### src/rtl/puf_crp_verifier.sv
// Verifier-side controller for the arbiter-PUF array. It walks an LFSR challenge sequence,
// fires the race pulse, and either enrolls the responses or scores them by Hamming distance.
module puf_crp_verifier #(
  parameter int NUM_CRP    = 16,
  parameter int SETTLE_CYC = 4,
  parameter int PULSE_CYC  = 4,
  parameter int HD_W       = 8
) (
  input  logic            iclk,
  input  logic            irst,
  input  logic            istart,
  input  logic            imode,
  input  logic [7:0]      iseed,
  input  logic [HD_W-1:0] ithreshold,
  input  logic [7:0]      iresponse,
  output logic [7:0]      ochallenge,
  output logic            opulse,
  output logic            obusy,
  output logic            odone,
  output logic            opass,
  output logic            oerr,
  output logic [HD_W-1:0] ohd,
  output logic            oenrolled
);

  // state  | meaning
  // IDLE   | waiting for istart
  // SETUP  | challenge stable, pulse low
  // FIRE   | race pulse high
  // SYNC   | pulse low, response crossing the synchronizer
  // SAMPLE | store or score the synchronized response
  // DONE   | one-cycle end-of-run strobe
  typedef enum logic [2:0] {IDLE, SETUP, FIRE, SYNC, SAMPLE, DONE} state_t;

  localparam int CW = 16;
  localparam int KW = (NUM_CRP > 1) ? $clog2(NUM_CRP) : 1;

  state_t          state_q, state_d;
  logic [CW-1:0]   cnt_q, cnt_d;
  logic [KW-1:0]   k_q, k_d;
  logic [7:0]      lfsr_q, lfsr_d, lfsr_step;
  logic [7:0]      chal_q, chal_d;
  logic            mode_q, mode_d;
  logic [HD_W-1:0] thr_q, thr_d;
  logic [HD_W-1:0] hd_q, hd_d;
  logic            pass_q, pass_d;
  logic            err_q, err_d;
  logic            enr_q, enr_d;
  logic [7:0]      sync1_q, sync2_q;
  logic [7:0]      mem_q [NUM_CRP];
  logic            mem_we;
  logic [7:0]      diff;
  logic [3:0]      pc;
  logic [HD_W:0]   hd_sum;
  logic [7:0]      seed_fix;

  assign lfsr_step = {lfsr_q[6:0], lfsr_q[7] ^ lfsr_q[5] ^ lfsr_q[4] ^ lfsr_q[3]};
  assign seed_fix  = (iseed == 8'h00) ? 8'h01 : iseed;

  always_comb begin
    diff = sync2_q ^ mem_q[k_q];
    pc   = 4'd0;
    for (int i = 0; i < 8; i++) pc = pc + 4'(diff[i]);
    hd_sum = {1'b0, hd_q} + (HD_W+1)'(pc);
  end

  always_comb begin
    state_d = state_q;
    cnt_d   = cnt_q;
    k_d     = k_q;
    lfsr_d  = lfsr_q;
    chal_d  = chal_q;
    mode_d  = mode_q;
    thr_d   = thr_q;
    hd_d    = hd_q;
    pass_d  = pass_q;
    err_d   = err_q;
    enr_d   = enr_q;
    mem_we  = 1'b0;
    case (state_q)
      IDLE: if (istart) begin
        mode_d = imode;
        thr_d  = ithreshold;
        k_d    = '0;
        hd_d   = '0;
        pass_d = 1'b0;
        err_d  = 1'b0;
        if (imode && !enr_q) begin
          err_d   = 1'b1;
          state_d = DONE;
        end else begin
          lfsr_d  = seed_fix;
          chal_d  = seed_fix;
          cnt_d   = CW'(SETTLE_CYC - 1);
          if (!imode) enr_d = 1'b0;
          state_d = SETUP;
        end
      end
      SETUP: if (cnt_q == '0) begin
        cnt_d   = CW'(PULSE_CYC - 1);
        state_d = FIRE;
      end else cnt_d = cnt_q - 1'b1;
      FIRE: if (cnt_q == '0) begin
        cnt_d   = CW'(1);
        state_d = SYNC;
      end else cnt_d = cnt_q - 1'b1;
      SYNC: if (cnt_q == '0) state_d = SAMPLE;
            else cnt_d = cnt_q - 1'b1;
      SAMPLE: begin
        if (!mode_q) mem_we = 1'b1;
        else hd_d = hd_sum[HD_W] ? '1 : hd_sum[HD_W-1:0];
        lfsr_d = lfsr_step;
        k_d    = k_q + 1'b1;
        // Results are settled on entry to DONE so they are valid alongside odone.
        if (k_q == KW'(NUM_CRP - 1)) begin
          state_d = DONE;
          if (!mode_q) enr_d = 1'b1;
          else pass_d = (hd_d <= thr_q);
        end else begin
          chal_d  = lfsr_step;
          cnt_d   = CW'(SETTLE_CYC - 1);
          state_d = SETUP;
        end
      end
      DONE:    state_d = IDLE;
      default: state_d = IDLE;
    endcase
  end

  always_ff @(posedge iclk) begin
    if (irst) begin
      state_q <= IDLE;
      cnt_q   <= '0;
      k_q     <= '0;
      lfsr_q  <= 8'h01;
      chal_q  <= 8'h00;
      mode_q  <= 1'b0;
      thr_q   <= '0;
      hd_q    <= '0;
      pass_q  <= 1'b0;
      err_q   <= 1'b0;
      enr_q   <= 1'b0;
      sync1_q <= 8'h00;
      sync2_q <= 8'h00;
    end else begin
      state_q <= state_d;
      cnt_q   <= cnt_d;
      k_q     <= k_d;
      lfsr_q  <= lfsr_d;
      chal_q  <= chal_d;
      mode_q  <= mode_d;
      thr_q   <= thr_d;
      hd_q    <= hd_d;
      pass_q  <= pass_d;
      err_q   <= err_d;
      enr_q   <= enr_d;
      sync1_q <= iresponse;
      sync2_q <= sync1_q;
    end
  end

  always_ff @(posedge iclk) begin
    if (mem_we) mem_q[k_q] <= sync2_q;
  end

  assign ochallenge = chal_q;
  assign opulse     = (state_q == FIRE);
  assign obusy      = (state_q != IDLE);
  assign odone      = (state_q == DONE);
  assign opass      = pass_q;
  assign oerr       = err_q;
  assign ohd        = hd_q;
  assign oenrolled  = enr_q;

endmodule

### config.mk
export PLATFORM = ihp-sg13g2
export DESIGN_NAME = puf_crp_verifier
export DESIGN_NICKNAME = d
export VERILOG_FILES = /design/src/rtl/puf_crp_verifier.sv
export SDC_FILE = /design/constraint.sdc
export NUM_CORES = 1
export LEC_CHECK = 0
export BUFFER_PORTS_ARGS = -buffer_cell sg13g2_buf_2
export CAP_MARGIN = 25
export CORE_ASPECT_RATIO = 1.1
export CORE_UTILIZATION = 60
export CTS_CLUSTER_DIAMETER = 120
export DETAILED_ROUTE_END_ITERATION = 12
export GPL_TIMING_DRIVEN = 0
export HOLD_SLACK_MARGIN = 0.02
export PLACE_DENSITY = 0.77
export SYNTH_ARGS = -nofsm -noshare
export SYNTH_HDL_FRONTEND = slang
export SYNTH_SLANG_ARGS = --single-unit
### constraint.sdc
create_clock -name iclk -period 6.2 [get_ports iclk]
set_clock_uncertainty 0.2 [all_clocks]
set_input_delay 1.55 -clock iclk [delete_from_list [all_inputs] [get_ports iclk]]
set_output_delay 1.55 -clock iclk [all_outputs]
set_load 0.02 [all_outputs]
==> results.json, run 1 <==
{
  "status": "completed",
  "overflow": 0,
  "synthXorXnorAreaFrac": 0.0255,
  "clockPowerShare": 0.275,
  "p_per_area_mw_per_mm2": 173,
  "grt_max_degree": 9,
  "post-place-ws_ns": 1.82,
  "yosys-top-cells-count": "207 x dfrbpq_1, 131 x mux2_1, 102 x nor2_1, 86 x nand2_1, 65 x buf_1",
  "synth_top_flop_cell": "dfrbpq_1",
  "die_w_um": 206,
  "grt_pass1_wl_mm": 56.3,
  "numCtsBuffers": 31,
  "crit_path_frequent_cell": "buf_1",
  "internal_power_w": 0.00306,
  "vdd_drop_max_mv": 2.17,
  "cp_slowest_cell": "buf_1",
  "reg2reg_depth": 25,
  "clock-sinks": 207,
  "hold_start": "sync1_q[1]$_SDFF_PP0_",
  "yosysTopAreaCellShare": 0.523,
  "final_antenna_net_count": 0,
  "fin_crit_sh": 0.717,
  "drc": 0,
  "p_sw_w": 0.000933,
  "syn_area_mm2": 0.0194,
  "syn_inst": 975,
  "max_stage_delay_ns": 0.33,
  "portBuffers": 49,
  "clk_latency_ns": 0.31,
  "cts_buffer_depth": 3,
  "antenna_found_initial": 0,
  "power_frac_comb": 0.212,
  "maxCapViolations": 0,
  "ys_seq_area_frac": 0.523,
  "synth.area.mux_share": 0.197,
  "viasPerCell": 6.02,
  "slew_viol_final": 0,
  "reg2reg_to": "opass$_SDFFE_PP0P_",
  "dp_hpwl_mm": 27.7,
  "grt_setup_unrepaired": "no",
  "nets": 1346,
  "cts_resized": 0,
  "core-area_mm2": 0.0317,
  "timing.slew.headroom": 0.826,
  "fin_crit_ns": 4.44,
  "drive_above_1_share": 0.0781,
  "placedCellCount": 1285,
  "first_global_vias": 8097,
  "clock.fmax_ghz": 0.225,
  "drv_fanout": 0,
  "hold_depth": 1,
  "dieArea_mm2": 0.0461,
  "drt_iter0_drc": 462,
  "diodes": 0,
  "taps": 0,
  "yosysMostFrequentCell": "dfrbpq_1",
  "wire_per_inst_um": 27.9,
  "place.gp.congestion": 0.517,
  "finalSetupViolations": 0,
  "cp_max_fo": 8,
  "critPathLaunchType": "flip-flop",
  "required_ns": 6.17,
  "finalNonFillerCells": 1319,
  "cp.arrival_ns": 4.42,
  "tritoncts": "built",
  "synth_area_per_cell_um2": 19.9,
  "core.rowCount": 49,
  "fillers": 1339,
  "hold_buffers": 0,
  "clockRootBuffer": "buf_8",
  "crit_type": "reg -> reg",
  "grt_usage": 0.106,
  "synth_compound_area_frac": 0.0665,
  "io_pins": 50,
  "synth.distinct_cells": 37,
  "seqPwrFrac": 0.514,
  "synthToLayoutAreaGrowth_pct": 19.3,
  "start_util": 0.613,
  "p_leak_nw": 681,
  "vias": 7942,
  "reg2reg_setup_slack_ns": 1.76,
  "p_sw_frac": 0.233,
  "hold_class": "reg -> reg",
  "tightest_slew_ns": 0.438,
  "first_pass_iters": 6,
  "synth_simple_gate_area_frac": 0.143,
  "h-tree-depth": 2,
  "clkTransAtPathRegs_ns": 0.03,
  "yosys.area.top_type": "dfrbpq_1",
  "wirelength_mm": 36.8,
  "holdPathEnd": "sync2_q[1]$_SDFF_PP0_",
  "finalHoldViolCount": 0,
  "finalSetupTns_ns": 0,
  "synth_area_leaders": "dfrbpq_1 52%, mux2_1 12%, mux4_1 7.3%",
  "synth_comb_area_leader": "multiplexers",
  "timing.final.ws_setup_ns": 1.76,
  "cts_setup_buffers": 0,
  "cp-end-kind": "flip-flop",
  "ys_ff_latch": 207,
  "ys_warn_count": 1,
  "die_h_um": 224
}
[how the worst max path moves through the flow]
stage,endpoint,cells after the start,slack [ns],from
finish,opass$_SDFFE_PP0P_,25,1.76,flip-flop
CTS,opass$_SDFFE_PP0P_,25,1.81,flip-flop
global placement,opass$_SDFFE_PP0P_,19,2.65,flip-flop
floorplan,opass$_SDFFE_PP0P_,19,3.16,flip-flop
global route,opass$_SDFFE_PP0P_,25,1.50,flip-flop
detailed placement,opass$_SDFFE_PP0P_,25,1.82,flip-flop
[flip-flops by register name, summed over array words and instances, names as in the netlist, 8 cells and up, named ones only]
register	flops
cnt_q	16
lfsr_q	8
mem_q	128
ochallenge	8
ohd	8
sync1_q	8
sync2_q	8
thr_q	8
[metal layers]
layer | wire [um] | vias up | track usage
Metal5 | 42 | - | 0
Metal4 | 1410 | 5 | 0.00460
Metal3 | 15700 | 192 | 0.165
Metal2 | 19700 | 3639 | 0.262
Metal1 | - | 4106 | -
[logic make-up (layout without fill, tap and decap cells)]
group | after synthesis | count (layout)
AND/OR/NAND/NOR | 328 | 328
flip-flops | 207 | 207
multiplexers | 170 | 170
AO/OA/AOI/OAI | 132 | 132
buffers and inverters | 103 | 241
XOR/XNOR | 34 | 34
other | 1 | 207
[stage by stage]
stage | hold WS, ns | total power (W) | area [um^2] | util
finish | 0.0549 | 0.00400 | 23100 | 0.730
global route | 0.0620 | 0.00414 | 23100 | 0.730
CTS | 0.0523 | 0.00400 | 23100 | 0.730
detailed placement | 0.0494 | 0.00290 | 21700 | 0.686
global placement | 0.0477 | 0.00285 | 21300 | 0.674
floorplan | 0.0464 | 0.00268 | 20900 | -
[final cells by class]
cell class,instances,area (um^2),area share
Clock buffer,33,1390,0.0600
Sequential cell,207,10100,0.439
Buffer,78,722,0.0312
Clock inverter,1,5.44,0.000235
Inverter,25,142,0.00612
Timing Repair Buffer,104,844,0.0365
Multi-Input combinational cell,664,8380,0.362
Tie cell,207,1500,0.0650
[power by group through the flow]
stage                     logic [W]  registers [W]  clock network (W)
after CTS                  0.000839        0.00205            0.00110
after floorplan            0.000613        0.00207                  0
after global routing       0.000931        0.00206            0.00115
final                      0.000845        0.00205            0.00110
after global placement     0.000791        0.00206                  0
after detailed placement   0.000834        0.00207                  0
[critical path: cells and delay by family, from the launching register on]
kind | cells | cell delay, ns
AOI/OAI and AO/OA | 6 | 0.78
xor gates and xnor gates | 2 | 0.33
DFF | 1 | 0.21
and+or+nand+nor | 5 | 0.71
muxes | 2 | 0.42
buffers and inverters | 10 | 1.68
[placed cells by master, fill, tap and decap left out, types with 3 or more instances in the layout]
master and instances:
buf_2 54, inv_2 3, o21ai_1 59, buf_8 8, a21oi_1 50, nand2b_1 12
nand3_1 11, and2_1 7, and4_1 6, and3_1 4, nand2_1 86, nand4_1 3
or3_1 6, dfrbpq_1 207, inv_1 23, tiehi 207, nor2b_1 24, a221oi_1 13
xnor2_1 23, mux4_1 37, nor2_1 102, or2_1 12, buf_1 120, nor4_1 12
buf_4 3, a22oi_1 8, mux2_1 131, xor2_1 11, buf_16 30, nor3_1 36
Power figures use the tool's default switching activity.
==> run 2: changes to the inputs <==
- ABC_AREA: default -> 1
- CORE_UTILIZATION: 60 -> 55
- PLACE_DENSITY: 0.77 -> 0.74
- clock period: 6.2 -> 3.8 ns (I/O delays scaled with it)
==> run 2 against run 1 <==
Effect of this change:
- synthesized cell count rose by 29%
- power rose by 54%
- worst hold slack improved by 0.0019 ns
- wire length rose by 7.4%
- highest routed layer unchanged
==> results.json, run 2 <==
{
  "status": "completed",
  "taps": 0,
  "regMostFlops": "mem_q",
  "final_area_mm2": 0.0232,
  "tritoncts": "built",
  "hold_buffers": 0,
  "required_ns": 3.77,
  "clock-sinks": 207,
  "first_pass_iters": 5,
  "overflow": 0,
  "portBuffers": 48,
  "syn_area_mm2": 0.0191,
  "cp-end-kind": "flip-flop",
  "core-area_mm2": 0.0341,
  "io_pins": 50,
  "fillers": 1719,
  "ys_seq_area_frac": 0.532,
  "drt_iter0_drc": 651,
  "synth_top_flop_cell": "dfrbpq_1",
  "dieArea_mm2": 0.0489,
  "tightest_slew_ns": 0.418,
  "post-place-ws_ns": -0.543,
  "grt_pass1_wl_mm": 61.1,
  "clk_latency_ns": 0.30,
  "critPathLaunchType": "flip-flop",
  "slew_viol_final": 0,
  "drive_above_1_share": 0.105,
  "wire_per_inst_um": 24.4,
  "antenna_found_initial": 0,
  "clock.fmax_ghz": 0.280,
  "endpoint": "opass$_SDFFE_PP0P_",
  "power_w": 0.00614,
  "crit_type": "reg -> reg",
  "synthToLayoutAreaGrowth_pct": 21.7,
  "die_h_um": 230,
  "ys_ff_latch": 207,
  "crit_path_frequent_cell": "nand2_2",
  "clkTransAtPathRegs_ns": 0.03,
  "die_w_um": 213,
  "fin_crit_sh": 0.938,
  "maxCapViolations": 0,
  "timing.final.ws_setup_ns": 0.234,
  "reg2reg_setup_slack_ns": 0.23,
  "place.gp.congestion": 0.521,
  "cp.arrival_ns": 3.54,
  "core.rowCount": 51,
  "drv_fanout": 0,
  "viasPerCell": 5.69,
  "p_leak_nw": 806,
  "cts_buffer_depth": 3,
  "holdWs_ns": 0.0568,
  "dp_hpwl_mm": 31.0,
  "drc": 0,
  "clockRootBuffer": "buf_8",
  "hold_class": "reg -> reg",
  "vdd_drop_max_mv": 3.32,
  "dpl_cell_area_mm2": 0.0215,
  "cp_max_fo": 8,
  "first_global_vias": 9169,
  "syn_inst": 1255,
  "diodes": 0,
  "path_depth": 38,
  "timing.slew.headroom": 0.833,
  "yosys-top-cells-count": "222 x o21ai_1, 214 x nand2_1, 207 x dfrbpq_1, 131 x inv_1, 123 x a21oi_1",
  "vias": 9205,
  "final_common_cell": "o21ai_1",
  "reg.largest.list": "mem_q: 128 flops, cnt_q: 16 flops",
  "yosys.area.top_type": "dfrbpq_1",
  "grt_usage": 0.108,
  "fin_crit_ns": 3.57,
  "start_util": 0.558,
  "synth_area_leaders": "dfrbpq_1 53%, o21ai_1 11%, nand2_1 8.1%",
  "cp_top_family": "buffers and inverters",
  "max_stage_delay_ns": 0.24,
  "yosysMostFrequentCell": "o21ai_1",
  "wirelength_mm": 39.5,
  "largest_reg_flops": 128,
  "finalSetupViolations": 0,
  "synth.distinct_cells": 34,
  "yosysTopAreaCellShare": 0.532,
  "grt_max_degree": 9,
  "p_per_area_mw_per_mm2": 265,
  "synth_area_per_cell_um2": 15.2,
  "final_cell_mix": "222 x o21ai_1, 213 x nand2_1, 207 x tiehi",
  "reg2reg_depth": 38,
  "cp_slowest_cell": "xnor2_1",
  "final_antenna_net_count": 0,
  "ys_warn_count": 1,
  "critical_path_buf_inv_count": 12,
  "h-tree-depth": 2,
  "nets": 1646,
  "reg2reg_to": "opass$_SDFFE_PP0P_",
  "finalHoldViolCount": 0,
  "numCtsBuffers": 31
}
==> run 2: changes by cell type after synthesis, sizes merged, moves of 14 or more <==
cell,change
o21ai,+163
nand2b,+14
nand2,+147
nand3,+66
mux2,-132
mux4,-37
nor2,-33
nor3,-15
inv,+111
a21oi,+79
==> run 2: kinds of logic (layout without fill, tap and decap cells) <==
logic type | after synthesis | count (layout) | synth area share
compound gates | 354 | 354 | 0.171
buf+inv | 208 | 366 | 0.0815
simple gates | 465 | 465 | 0.200
flops | 207 | 207 | 0.532
mux | 1 | 1 | 0.000952
other cells | 1 | 207 | 0.000381
xor+xnor | 19 | 19 | 0.0145
==> run 2: worst min path at each step <==
stage | from | to | slack, ns | depth (start not counted)
3_5_place_dp | sync1_q[5]$_SDFF_PP0_ | sync2_q[5]$_SDFF_PP0_ | 0.05 | 1
6_report | sync1_q[4]$_SDFF_PP0_ | sync2_q[4]$_SDFF_PP0_ | 0.06 | 1
4_1_cts | sync1_q[4]$_SDFF_PP0_ | sync2_q[4]$_SDFF_PP0_ | 0.06 | 1
3_3_place_gp | sync1_q[6]$_SDFF_PP0_ | sync2_q[6]$_SDFF_PP0_ | 0.05 | 1
2_1_floorplan | sync1_q[0]$_SDFF_PP0_ | sync2_q[0]$_SDFF_PP0_ | 0.05 | 1
5_1_grt | sync1_q[7]$_SDFF_PP0_ | sync2_q[7]$_SDFF_PP0_ | 0.07 | 1
==> run 2: cell type report <==
cell class                 instances  area (um^2)  area share
buffer                            72          816      0.0352
multi-input combinational        839         7370       0.318
sequential                       207        10100       0.437
timing repair buffer             124         1190      0.0515
clock inverter                     1         5.44    0.000235
clock buffer                      33         1390      0.0598
inverter                         136          775      0.0334
tie                              207         1500      0.0648
==> run 2: layer usage <==
metal,routed length (um),part of all wire,up-vias,track usage
Metal2,21600,0.55,4142,0.287
Metal3,16300,0.41,263,0.159
Metal1,-,-,4796,-
Metal4,1630,0.041,4,0
Metal5,10,0.00025,-,0
==> run 2: stage by stage <==
stage	cells	util	TNS (ns)
floorplan	1461	-	0
global placement	1509	0.615	0
detailed placement	1575	0.629	-2.29
CTS	1614	0.673	0
global route	1619	0.679	-0.0257
finish	1619	0.679	0
==> run 2: worst reg2reg max path, delay by kind of cell (launching register included) <==
family                 cells  stage delay [ns]
AND/OR/NAND/NOR           17             1.02
AO/OA/AOI/OAI              8             0.62
XOR/XNOR                   1             0.24
buffers and inverters     12             1.18
flip-flops                 1             0.19
==> run 2: repair_timing <==
action / in CTS / in global routing
setup buffers: 5 / 5
hold endpoints to repair: 0 / 0
setup endpoints to repair: 9 / 3
resized for setup: 18 / 33
pin swaps: 6 / 16
==> run 2: power breakdown <==
| group | switching [W] | internal [W] |
|---|---|---|
| Combinational | 0.000695 | 0.000387 |
| Clock | 0.000613 | 0.00116 |
| Sequential | 0.0000694 | 0.00322 |
| Total | 0.00138 | 0.00476 |
==> run 3: changes to the inputs <==
- CORE_UTILIZATION: 55 -> 50
- PLACE_DENSITY: 0.74 -> default
- PLACE_DENSITY_LB_ADDON: default -> 0.2
- TNS_END_PERCENT: default -> 30
==> run 3 against run 2 <==
Effect of this change:
- sequential power is essentially flat
- die area increased by 8.4%
- first-iteration DRC count rose by 20%
- critical path depth decreased by 1
- register-to-register slack improved by 0.04 ns
- wire length rose by 0.99%
==> results.json, run 3 (same netlist as run 2, synthesis figures left out) <==
{
  "dieArea_mm2": 0.0530,
  "io_pins": 50,
  "seqPwrFrac": 0.534,
  "p_sw_frac": 0.226,
  "final_antenna_net_count": 0,
  "p_per_area_mw_per_mm2": 265,
  "h-tree-depth": 2,
  "finalSetupViolations": 0,
  "vdd_drop_max_mv": 7.99,
  "drv_fanout": 0,
  "max_stage_delay_ns": 0.19,
  "crit_type": "reg -> reg",
  "core-area_mm2": 0.0372,
  "hold_class": "reg -> reg",
  "grt_max_degree": 9,
  "final_cell_mix": "222 x o21ai_1, 208 x nand2_1, 207 x tiehi",
  "status": "completed",
  "final_core_util": 0.624,
  "fin_crit_ns": 3.52,
  "power_frac_comb": 0.174,
  "drt_iter0_drc": 784,
  "first_global_vias": 9018,
  "required_ns": 3.77,
  "finalHoldViolCount": 0,
  "place.gp.congestion": 0.517,
  "placedCellCount": 1575,
  "final_area_mm2": 0.0232,
  "start_util": 0.512,
  "critPathLaunchType": "flip-flop",
  "diodes": 0,
  "clockPowerShare": 0.292,
  "overflow": 0,
  "reg.largest.list": "mem_q: 128 flops, cnt_q: 16 flops",
  "cp.arrival_ns": 3.50,
  "first_pass_iters": 5,
  "taps": 0,
  "die_h_um": 240,
  "viasPerCell": 5.74,
  "die_w_um": 221,
  "synthToLayoutAreaGrowth_pct": 21.7,
  "clk_latency_ns": 0.31,
  "p_sw_w": 0.00139,
  "dpl_cell_area_mm2": 0.0215,
  "clock-sinks": 207,
  "drive_above_1_share": 0.106,
  "slew_viol_final": 0,
  "hold_start": "sync1_q[2]$_SDFF_PP0_",
  "cp_slowest_cell": "nand3_1",
  "antenna_found_initial": 0,
  "vias": 9292,
  "nets": 1646,
  "p_leak_nw": 1000,
  "holdWs_ns": 0.0520,
  "grt_usage": 0.0996,
  "tritoncts": "built",
  "timing.slew.headroom": 0.817,
  "grt_pass1_wl_mm": 61.6,
  "internal_power_w": 0.00476,
  "dp_hpwl_mm": 31.9,
  "regMostFlops": "mem_q",
  "fin_crit_sh": 0.928,
  "largest_reg_flops": 128,
  "core.rowCount": 53,
  "tightest_slew_ns": 0.458,
  "hold_buffers": 0,
  "final_common_cell": "o21ai_1",
  "clockRootBuffer": "buf_8",
  "clkTransAtPathRegs_ns": 0.03,
  "wirelength_mm": 39.9,
  "portBuffers": 48,
  "crit_path_frequent_cell": "nand2_2",
  "wire_per_inst_um": 24.7,
  "finalNonFillerCells": 1619,
  "cp-end-kind": "flip-flop",
  "drc": 0,
  "clock.fmax_ghz": 0.284,
  "numCtsBuffers": 31,
  "maxCapViolations": 0,
  "cts_buffer_depth": 3,
  "cp_max_fo": 8
}
[run 3: cell count changes in the layout (fill, tap and decap cells not counted), moves of 2 or more]
cell,previous run,this run
buf_4,10,12
buf_8,20,14
nand2_1,213,208
buf_2,65,63
nand2_2,20,25
buf_16,32,34
buf_1,102,106
[run 3: critical path, delay by kind of cell (launching register included)]
family                    cells  cell delay [ns]
and+or+nand+nor              23             1.79
buffers and inverters         9             0.71
AOI/OAI and AO/OA             3             0.29
DFF                           1             0.18
xor gates and xnor gates      2             0.27
[run 3: stage by stage]
step / setup slack, ns / TNS (ns) / total power [W]
6_report: 0.275 / 0 / 0.00615
5_1_grt: -0.0119 / -0.0119 / 0.00639
3_3_place_gp: 0.367 / 0 / 0.00426
2_1_floorplan: 0.930 / 0 / 0.00402
4_1_cts: 0.000591 / 0 / 0.00613
3_5_place_dp: -0.572 / -2.44 / 0.00433
[run 3: timing repair]
action	in CTS	in global routing
pin swaps	7	24
setup buffers	5	6
setup endpoints to repair	9	3
gates resized for setup	24	37
endpoints found under the hold margin	0	0
gates cloned	0	0
[run 3: power by group through the flow]
stage                     clock network, W  registers, W  logic [W]
after floorplan                          0       0.00331   0.000710
after global placement                   0       0.00330   0.000956
after detailed placement                 0       0.00331    0.00102
after CTS                          0.00181       0.00328    0.00103
after global routing               0.00189       0.00330    0.00121
final                              0.00180       0.00328    0.00107
[run 3: path summary, 6_finish.rpt]
path         slack [ns]  depth (start not counted)                    end
min reg2reg        0.05                          1  sync2_q[2]$_SDFF_PP0_
max                0.28                         37     opass$_SDFFE_PP0P_
min                0.05                          1  sync2_q[2]$_SDFF_PP0_
max reg2reg        0.28                         37     opass$_SDFFE_PP0P_
[run 3: layer usage]
| layer | global-route usage | routed length (um) | vias to the layer above |
|---|---|---|---|
| Metal3 | 0.145 | 16100 | 321 |
| Metal1 | - | - | 4794 |
| Metal2 | 0.257 | 21300 | 4177 |
| Metal4 | 0.00732 | 2540 | 0 |
| Metal5 | 0 | 0 | - |
[run 3: cell type report]
type / instances / area (um^2)
fillers: 1961 / 14000
flip-flops and latches: 207 / 10100
multi-input cells: 839 / 7400
tie cells: 207 / 1500
clock buffers: 33 / 1390
repair buffers: 125 / 1220
plain buffers: 71 / 775
inverters: 136 / 773
clock inverters: 1 / 5.44
